==> config.mk <==
export PLATFORM = ihp-sg13g2
export DESIGN_NAME = pcie_rd_ram_mux
export DESIGN_NICKNAME = d
export VERILOG_FILES = /design/src/rtl/pcie_rd_ram_mux.sv
export SDC_FILE = /design/constraint.sdc
export NUM_CORES = 2
export LEC_CHECK = 0
export BUFFER_PORTS_ARGS = -buffer_cell sg13g2_buf_4
export CAP_MARGIN = 20
export CORE_MARGIN = 17
export CORE_UTILIZATION = 40
export DETAILED_ROUTE_END_ITERATION = 12
export PLACE_DENSITY = 0.6
export RECOVER_POWER = 25
export SYNTH_ARGS = -nofsm -noshare
export SYNTH_HDL_FRONTEND = slang
export SYNTH_SLANG_ARGS = --single-unit
==> constraint.sdc <==
create_clock -name clk -period 1.4 [get_ports clk]
set_input_delay 0.14 -clock clk [delete_from_list [all_inputs] [get_ports clk]]
set_output_delay 0.14 -clock clk [all_outputs]
set_load 0.01 [all_outputs]
==> src/rtl/pcie_rd_ram_mux.sv <==
// DMA read requests are queued, each fetches one word from a channel RAM and is
// serialised LSB-first into DMA beats. Optional build macro: RD_BYTE_SWAP_EN (byte-reversed beats).
module pcie_rd_ram_mux #(
    parameter int NUM_CH    = 2,
    parameter int RAM_DW    = 512,
    parameter int DMA_DW    = 64,
    parameter int RAM_AW    = 11,
    parameter int RAM_LAT   = 2,
    parameter int REQ_DEPTH = 4
) (
    input  logic                     clk,
    input  logic                     rst,
    input  logic                     dma_raddr_en,
    input  logic [31:0]              dma_raddr,
    output logic [DMA_DW-1:0]        dma_rdata,
    output logic                     dma_rdata_rdy,
    output logic                     dma_rdata_busy,
    output logic [NUM_CH*RAM_AW-1:0] ch_raddr,
    input  logic [NUM_CH*RAM_DW-1:0] ch_doutb,
    input  logic [NUM_CH-1:0]        ch_valid,
    output logic [NUM_CH-1:0]        ch_rd_done,
    output logic                     err_flag
);

    localparam int BEATS  = RAM_DW / DMA_DW;
    localparam int OFS    = $clog2(RAM_DW / 8);
    localparam int CH_LSB = RAM_AW + OFS;
    localparam int CH_W   = (NUM_CH > 1) ? $clog2(NUM_CH) : 1;
    localparam int BC_W   = (BEATS > 1) ? $clog2(BEATS) : 1;
    localparam int LAT_W  = 2;
    localparam int PTR_W  = $clog2(REQ_DEPTH);
    localparam int CNT_W  = PTR_W + 1;
    localparam int ENT_W  = CH_W + RAM_AW;

    typedef enum logic [1:0] {S_IDLE, S_ADDR, S_WAIT, S_SHIFT} state_t;

    function automatic logic [DMA_DW-1:0] beat_fmt(input logic [DMA_DW-1:0] d);
        logic [DMA_DW-1:0] r;
`ifdef RD_BYTE_SWAP_EN
        r = '0;
        for (int b = 0; b < DMA_DW / 8; b++) begin
            r[b*8 +: 8] = d[(DMA_DW/8 - 1 - b)*8 +: 8];
        end
`else
        r = d;
`endif
        return r;
    endfunction

    state_t                   state_q, state_d;
    logic [LAT_W-1:0]         lat_q, lat_d;
    logic [BC_W-1:0]          beat_q, beat_d;
    logic [RAM_DW-1:0]        shift_q, shift_d;
    logic [CH_W-1:0]          cur_ch_q, cur_ch_d;
    logic                     cur_bad_q, cur_bad_d;
    logic [ENT_W-1:0]         mem_q [REQ_DEPTH];
    logic [ENT_W-1:0]         mem_d [REQ_DEPTH];
    logic [PTR_W-1:0]         wr_ptr_q, wr_ptr_d;
    logic [PTR_W-1:0]         rd_ptr_q, rd_ptr_d;
    logic [CNT_W-1:0]         count_q, count_d;
    logic                     busy_q, busy_d;
    logic [NUM_CH*RAM_AW-1:0] raddr_q, raddr_d;
    logic [DMA_DW-1:0]        rdata_q, rdata_d;
    logic                     rdy_q, rdy_d;
    logic [NUM_CH-1:0]        done_pre_q, done_pre_d;
    logic [NUM_CH-1:0]        rd_done_q, rd_done_d;
    logic                     err_q, err_d;

    logic [CH_W-1:0]   req_ch_s;
    logic [RAM_AW-1:0] req_word_s;
    logic [ENT_W-1:0]  head_s;
    logic [CH_W-1:0]   pop_ch_s;
    logic [RAM_AW-1:0] pop_word_s;
    logic              full_s, empty_s, push_s, pop_s, ovf_s;
    logic [RAM_DW-1:0] sel_data_s;
    logic              sel_valid_s;
    logic              unused_addr_s;

    assign req_ch_s      = dma_raddr[CH_LSB +: CH_W];
    assign req_word_s    = dma_raddr[OFS +: RAM_AW];
    assign unused_addr_s = ^{dma_raddr[OFS-1:0], dma_raddr[31:CH_LSB+CH_W]};

    assign full_s     = (count_q == CNT_W'(REQ_DEPTH));
    assign empty_s    = (count_q == '0);
    assign push_s     = dma_raddr_en && !full_s;
    assign ovf_s      = dma_raddr_en && full_s;
    assign pop_s      = (state_q == S_IDLE) && !empty_s;
    assign head_s     = mem_q[rd_ptr_q];
    assign pop_ch_s   = head_s[ENT_W-1 -: CH_W];
    assign pop_word_s = head_s[RAM_AW-1:0];

    // Request FIFO bookkeeping: storage, pointers, occupancy and the full flag.
    always_comb begin
        mem_d    = mem_q;
        wr_ptr_d = wr_ptr_q;
        rd_ptr_d = rd_ptr_q;
        if (push_s) begin
            mem_d[wr_ptr_q] = {req_ch_s, req_word_s};
            wr_ptr_d        = wr_ptr_q + PTR_W'(1);
        end else begin
            wr_ptr_d = wr_ptr_q;
        end
        if (pop_s) begin
            rd_ptr_d = rd_ptr_q + PTR_W'(1);
        end else begin
            rd_ptr_d = rd_ptr_q;
        end
        case ({push_s, pop_s})
            2'b10:   count_d = count_q + CNT_W'(1);
            2'b01:   count_d = count_q - CNT_W'(1);
            default: count_d = count_q;
        endcase
        busy_d = (count_d == CNT_W'(REQ_DEPTH));
    end

    // Select the RAM read data of the active channel; out-of-range channels read as invalid.
    always_comb begin
        sel_data_s  = '0;
        sel_valid_s = 1'b0;
        for (int i = 0; i < NUM_CH; i++) begin
            sel_data_s  = (cur_ch_q == CH_W'(i)) ? ch_doutb[i*RAM_DW +: RAM_DW] : sel_data_s;
            sel_valid_s = (cur_ch_q == CH_W'(i)) ? ch_valid[i] : sel_valid_s;
        end
    end

    // Read sequencer: pop, wait out the RAM latency, capture, then shift out beats.
    always_comb begin
        state_d    = state_q;
        lat_d      = lat_q;
        beat_d     = beat_q;
        shift_d    = shift_q;
        cur_ch_d   = cur_ch_q;
        cur_bad_d  = cur_bad_q;
        raddr_d    = raddr_q;
        rdata_d    = rdata_q;
        rdy_d      = 1'b0;
        done_pre_d = '0;
        rd_done_d  = done_pre_q;
        err_d      = err_q | ovf_s;
        case (state_q)
            S_IDLE: begin
                if (pop_s) begin
                    cur_ch_d = pop_ch_s;
                    lat_d    = '0;
                    beat_d   = '0;
                    state_d  = S_ADDR;
                    for (int i = 0; i < NUM_CH; i++) begin
                        raddr_d[i*RAM_AW +: RAM_AW] = (pop_ch_s == CH_W'(i)) ?
                            pop_word_s : raddr_q[i*RAM_AW +: RAM_AW];
                    end
                end else begin
                    state_d = S_IDLE;
                end
            end
            S_ADDR, S_WAIT: begin
                if (lat_q == LAT_W'(RAM_LAT - 1)) begin
                    shift_d   = sel_valid_s ? sel_data_s : '0;
                    cur_bad_d = !sel_valid_s;
                    err_d     = err_q | ovf_s | !sel_valid_s;
                    state_d   = S_SHIFT;
                end else begin
                    lat_d   = lat_q + LAT_W'(1);
                    state_d = S_WAIT;
                end
            end
            S_SHIFT: begin
                rdy_d   = 1'b1;
                rdata_d = beat_fmt(shift_q[DMA_DW-1:0]);
                shift_d = shift_q >> DMA_DW;
                if (beat_q == BC_W'(BEATS - 1)) begin
                    beat_d  = '0;
                    state_d = S_IDLE;
                    // Release is delayed one cycle so it follows the last beat.
                    for (int i = 0; i < NUM_CH; i++) begin
                        done_pre_d[i] = !cur_bad_q && (cur_ch_q == CH_W'(i));
                    end
                end else begin
                    beat_d = beat_q + BC_W'(1);
                end
            end
            default: begin
                state_d = S_IDLE;
            end
        endcase
    end

    // State and datapath registers with synchronous active-low reset.
    always_ff @(posedge clk) begin
        if (!rst) begin
            state_q    <= S_IDLE;
            lat_q      <= '0;
            beat_q     <= '0;
            shift_q    <= '0;
            cur_ch_q   <= '0;
            cur_bad_q  <= 1'b0;
            mem_q      <= '{default: '0};
            wr_ptr_q   <= '0;
            rd_ptr_q   <= '0;
            count_q    <= '0;
            busy_q     <= 1'b0;
            raddr_q    <= '0;
            rdata_q    <= '0;
            rdy_q      <= 1'b0;
            done_pre_q <= '0;
            rd_done_q  <= '0;
            err_q      <= 1'b0;
        end else begin
            state_q    <= state_d;
            lat_q      <= lat_d;
            beat_q     <= beat_d;
            shift_q    <= shift_d;
            cur_ch_q   <= cur_ch_d;
            cur_bad_q  <= cur_bad_d;
            mem_q      <= mem_d;
            wr_ptr_q   <= wr_ptr_d;
            rd_ptr_q   <= rd_ptr_d;
            count_q    <= count_d;
            busy_q     <= busy_d;
            raddr_q    <= raddr_d;
            rdata_q    <= rdata_d;
            rdy_q      <= rdy_d;
            done_pre_q <= done_pre_d;
            rd_done_q  <= rd_done_d;
            err_q      <= err_d;
        end
    end

    assign dma_rdata      = rdata_q;
    assign dma_rdata_rdy  = rdy_q;
    assign dma_rdata_busy = busy_q;
    assign ch_raddr       = raddr_q;
    assign ch_rd_done     = rd_done_q;
    assign err_flag       = err_q;

endmodule

# Yosys cells after proc, flatten, opt, wreduce, memory -nomap -nowiden
# Cells that the tools add are included.
classes:
  add_sub_neg: 6
  n_eq_ne: 13
  n_bitwise: 6
  n_reduce_logical: 24
  muxes: 25
  magnitude_cmp: 3
ops:
  columns: ["operator", "n"]
  rows:
  - ["2-to-1 mux 512 bit", 3]
  - ["one-hot mux 512 bit (2 select lines)", 1]
  - ["bitwise mux 48 bit", 1]
  - ["2-to-1 mux 12 bit", 3]
  - ["binary-select mux 12 bit (select 2 bit)", 1]
  - ["demux 12 bit (select 2 bit)", 1]
  - ["one-hot mux 3 bit (2 select lines)", 2]
  - ["AND reduction 3 bit", 4]
  - ["== test 3 bit, second input constant", 3]
  - ["inequality test 2 bit, second input constant", 4]
  - ["AND reduction 2 bit", 4]
  - ["adder 2 x 1 -> 2 bit, second input constant", 3]
  - ["adder 3 x 1 -> 3 bit, second input constant", 2]
  - ["== test 2 x 1 -> 1 bit, second input constant", 3]
  - ["== test 2 bit, second input constant", 3]
  - [">= comparator 3 bit, second input constant", 2]
  - ["logical AND 1 bit", 6]
  - ["2-to-1 mux 1 bit", 6]
  - ["2-to-1 mux 2 bit", 3]
  - ["2-to-1 mux 3 bit", 2]
  - ["NOT 2 -> 3 bit", 2]
  - ["one-hot mux 2 bit (3 select lines)", 1]
  - ["nonzero test 2 bit", 3]
  - ["logical NOT 1 bit", 4]
  - ["other kinds (8)", 10]
word_totals:
  out_inout_bits: 91
  regBits: 669
  inputBits: 1061
  word_cells: 98

# Logic depth before layout (Yosys ltp)
depth:
  word_depth: 6
  ltp_mapped: 9

# Least setup slack after synthesis
# No wires, ideal clock.
synth_path:
  kind: "flip-flop to flip-flop"
  startpoint: "register state_q[1]"
  endpoint: "register shift_q[139]"
  path_stages_with_launch: 10
  t_arrival_ns: 1.001
  setup_ns: 0.123
  synth_period_minus_slack_ns: 1.124
  path_slack_ns: 0.276
  required_ns: 1.277
  path_cell_list: "dfrbpq_1 -> buf_16 -> or2_1 -> buf_4 -> a21o_1 -> buf_8 -> buf_16 -> buf_8 -> o21ai_1 -> a21oi_2"
synth_between:
  elab_chain_cells: 4
  elab_cells_between_ends: 8
synth_rtl:
  columns: ["item", "line_no", "source"]
  rows:
  - ["start, declared", "50", "state_t state_q, state_d;"]
  - ["start signal, assigned", "208", "state_q <= state_d;"]
  - ["== test 2 x 1 -> 1 bit / == test 2 bit (equally long branches)", "140", "case (state_q)"]
  - ["OR reduction 2 bit", "140", null]
  - ["inequality test 2 bit (no source line) / nonzero test 2 bit (equally long branches)", null, null]
  - ["AND reduction 2 bit (no source line)", null, null]
  - ["end signal, assigned", "211", "shift_q <= shift_d;"]
  - ["end, declared", "53", "logic [RAM_DW-1:0] shift_q, shift_d;"]
# Parallel ways exist; a longest one is shown, timed or not.
# A chain may end at the register's enable or synchronous reset.

# Final worst setup path
layout_path:
  startpoint: "register rd_ptr_q[0]"
  endpoint: "register raddr_q[0] (netlist: ch_raddr[0])"
layout_between:
  elab_chain_cells: 6
layout_rtl:
  columns: ["item", "line_no", "source"]
  rows:
  - ["start, declared", "59", "logic [PTR_W-1:0] rd_ptr_q, rd_ptr_d;"]
  - ["start signal, assigned", "216", "rd_ptr_q <= rd_ptr_d;"]
  - ["NOT 2 -> 3 bit (not written as such) (*)", "88", "assign head_s = mem_q[rd_ptr_q];"]
  - ["binary-select mux 12 bit (select 2 bit) (*)", "88", null]
  - ["2-to-1 mux 12 bit (not written as such) (*) (2 in series)", "88", null]
  - ["NOT 1 bit (no source line)", null, null]
  - ["AND reduction 3 bit (no source line)", null, null]
  - ["end signal, assigned", "219", "raddr_q <= raddr_d;"]
  - ["end, declared", "62", "logic [NUM_CH*RAM_AW-1:0] raddr_q, raddr_d;"]
# Every way passes the cells marked *; elsewhere a longest branch is shown, timed or not. The select of a mux whose other input is x is not followed.

==> metrics.md <==
| Metric | Value |
|---|---|
| Skew-Pair Late Insertion Delay | 0.36 ns |
| Post-synthesis cell type count | 35 |
| Fin Hold WS | 0.0756 ns |
| Drt first pass iters | 5 |
| Avg Synthesized Cell Area | 17.6 um^2 |
| Peak supply drop | 31.7 mV |
| Metal2 GRT Util | 29.4% |
| Crit path DAT | 1.57 ns |
| Unrepaired setup endpoints after global routing | no |
| Clock sink count | 669 |
| Crit path from | rd_ptr_q[0]$_SDFFE_PN0P_ |
| Antenna viol nets, final | 0 |
| Starting DRT DRC Count | 1,834 |
| CP delay by family, top | buffers and inverters |
| GRT busiest layer | Metal2 |
| Ant diodes | 0 |
| Layout area overhead | 38.4% |
| Tapcell count | 0 |
| Critical path class | flip-flop to flip-flop |
| Most frequent cell after synthesis | o21ai_1 |
| H-tree levels | 4 |
| Share of cells above drive strength 1 | 22.6% |
| CP Cell Sequence | buf_1, mux4_1, and2_1, nand2_1, o21ai_1 |
| # setup viols final | 0 |
| Dpl hpwl | 183,000 um |
| Port Buffer Count | 1,131 |
| Power Density | 638 mW/mm^2 |
| Slew @ Worst Pin | 0.427 ns |
| GR Util All Layers | 12.9% |
| Sequential fraction of the synthesis area | 46.6% |
| Power Total | 62,200 uW |
| Status | complete, but fails checks |
| FF+latch count, synth | 669 |
| Fin cells | 6,266 |
| TritonCTS Buffers | 101 |
| R2r setup slk | 0.06 ns |
| Critical Path Max Stage Delay | 0.38 ns |
| RR Endpoint | ch_raddr[0]$_SDFFE_PN0P_ |
| Final WS setup | 0.0622 ns |
| Post-synth top cells | o21ai_1 (923), dfrbpq_1 (669), nand2_1 (626), mux2_1 (562), a21oi_1 (509) |
| CTS tree | built |
| Worst Path Max Fanout | 8 |
| Mapped Cells | 3,997 |
| Vias | 35,000 |
| DIE WIDTH | 453 um |
| Hold Vio Cnt, Final | 0 |
| YS warnings | 1 |
| Initial Util | 40.4% |
| Crit-path slowest cell | buf_1 |
| Number of remaining DRC errors | 0 |
| Worst slack, placed | -0.0630 ns |
| Pins Over Slew Limit | 0 |
| Critical Path RT | 1.63 ns |
| RR Startpoint | rd_ptr_q[0]$_SDFFE_PN0P_ |
| Max-fanout violation count | 1 |
| Critical path depth | 5 |
| DIE HEIGHT | 453 um |
| Setup Skew | 0.0140 ns |
| Fmax | 747 MHz |
| Metal3 usage | 22.8% |
| I/O Pins | 1,152 |
| CTS Root Cell | buf_16 |
| Startpoint types | flip-flop |
| Worst Setup EP | ch_raddr[0]$_SDFFE_PN0P_ |
| Cell Rows | 110 |
| Nets | 7,316 |
| Vias in the first global route | 37,500 |
| Number of max-cap violations | 0 |
| Dpl cells | 6,079 |
| GR Util Metal4 | 0.0847% |
| Pin count of the biggest net entering global routing | 17 |
| Hold crit path type | input pin to flip-flop |
| Via density | 5.59 |
| Leakage | 5.53 uW |
| WL per Instance | 34.2 um |
| Initial antenna violation count | 0 |
| Failing checks | fanout limit |
| Post-route minimum period | 1.34 ns |
| Routability cong. | 0.648 |
| Synth area leader | dfrbpq_1 |
| Core Area | 0.174 mm^2 |
| Register area | 0.0328 mm^2 |
| Die area | 0.206 mm^2 |
| Global-route wire length before repair | 297,000 um |
| Area fraction of the dominant cell type after synthesis | 46.6% |
| Clk pin slew, worst setup/hold paths | 0.03 ns |
| CTS max path bufs | 3 |
| Main synth FF type | dfrbpq_1 |
| Period utilization | 95.6% |
| Crit end category | flip-flop |
| Mapped cell area | 0.0704 mm^2 |
| R2R depth | 5 |
| Setup TNS | 0 ns |
| Slew headroom | 83.0% |
| Footprint of the multi-input gates | 0.0309 mm^2 |
| Ranking of synthesized cells by area | dfrbpq_1 (47%), mux2_1 (14%), o21ai_1 (12%) |
| CP bufs+invs | 1 |
| Total grt overflow | 0 |
| Routed wire length | 214,000 um |
| FILL cells | 9,595 |
## per-stage QoR
stage	cell area, um^2	util [%]
2_1_floorplan	75200	-
3_3_place_gp	91600	52.6
3_5_place_dp	91700	52.6
4_1_cts	98000	56.2
5_1_grt	97400	55.9
6_report	97400	55.9
## registers in the layout, indices dropped and copies added (netlist names), 3 cells and up
register	count
shift_q	512
dma_rdata	64
mem_q	48
ch_raddr	22
beat_q	3
count_q	3
## cells by family after synthesis
group,after synthesis,share of synthesized area (%)
flops,669,46.6
xor+xnor,5,0.103
compound gates,1522,20.0
other cells,1,0.0103
mux,574,15.1
simple gates,808,8.69
buf+inv,418,9.51
## how the worst min path moves through the flow
stage                                   startpoint                         to  depth (start not counted)
after floorplan           done_pre_q[0]$_SDFF_PN0_   ch_rd_done[0]$_SDFF_PN0_                          1
after detailed placement  done_pre_q[0]$_SDFF_PN0_   ch_rd_done[0]$_SDFF_PN0_                          1
after CTS                             ch_doutb[26]   shift_q[26]$_SDFFE_PN0P_                          4
after global routing                  ch_doutb[86]   shift_q[86]$_SDFFE_PN0P_                          4
final                                ch_doutb[365]  shift_q[365]$_SDFFE_PN0P_                          4
after global placement      cur_bad_q$_SDFFE_PN0P_   done_pre_q[0]$_SDFF_PN0_                          1
## worst min-delay path, cell delays in order
cell and delay [ns]:
buf_4 0.06, mux2_1 0.11, nand2_1 0.04, a21oi_1 0.05
## cell usage in the layout (no fill, tap or decap), types with 75 or more instances in the layout
cell type / netlist / layout
buf_4: 79 / 1085
mux2_1: 562 / 561
nand2_1: 626 / 623
a21oi_1: 509 / 508
tiehi: 1 / 669
buf_2: 83 / 125
and2_1: 76 / 75
buf_1: 133 / 546
buf_16: 50 / 116
nor2_1: 75 / 75
dfrbpq_1: 669 / 667
o21ai_1: 923 / 923
## per-layer routing
layer / share of wire (%) / wire length [um]
Metal5: 0.017 / 36
Metal4: 1.9 / 4070
Metal3: 48 / 104000
Metal2: 50 / 106000
## timing repair
| item | 4_1_cts | 5_1_grt |
|---|---|---|
| hold buffers | 72 | 0 |
| endpoints found under the hold margin | 40 | 0 |
| setup endpoints to repair | 17 | 287 |
| gates resized for setup | 4 | 30 |
| setup buffers | 1 | 0 |
## power breakdown
group	internal (uW)	switching [uW]
clock network	11800	5950
registers	30500	1630
logic	5910	6380
## layout make-up
cell class,instances,area share [%]
clock buffer,114,5.29
inverter,9,0.0503
multi-input combinational,2909,31.7
sequential,669,33.7
tie,669,4.99
timing repair buffer,1896,24.3
Note: power is estimated with default switching activity, not from simulation.
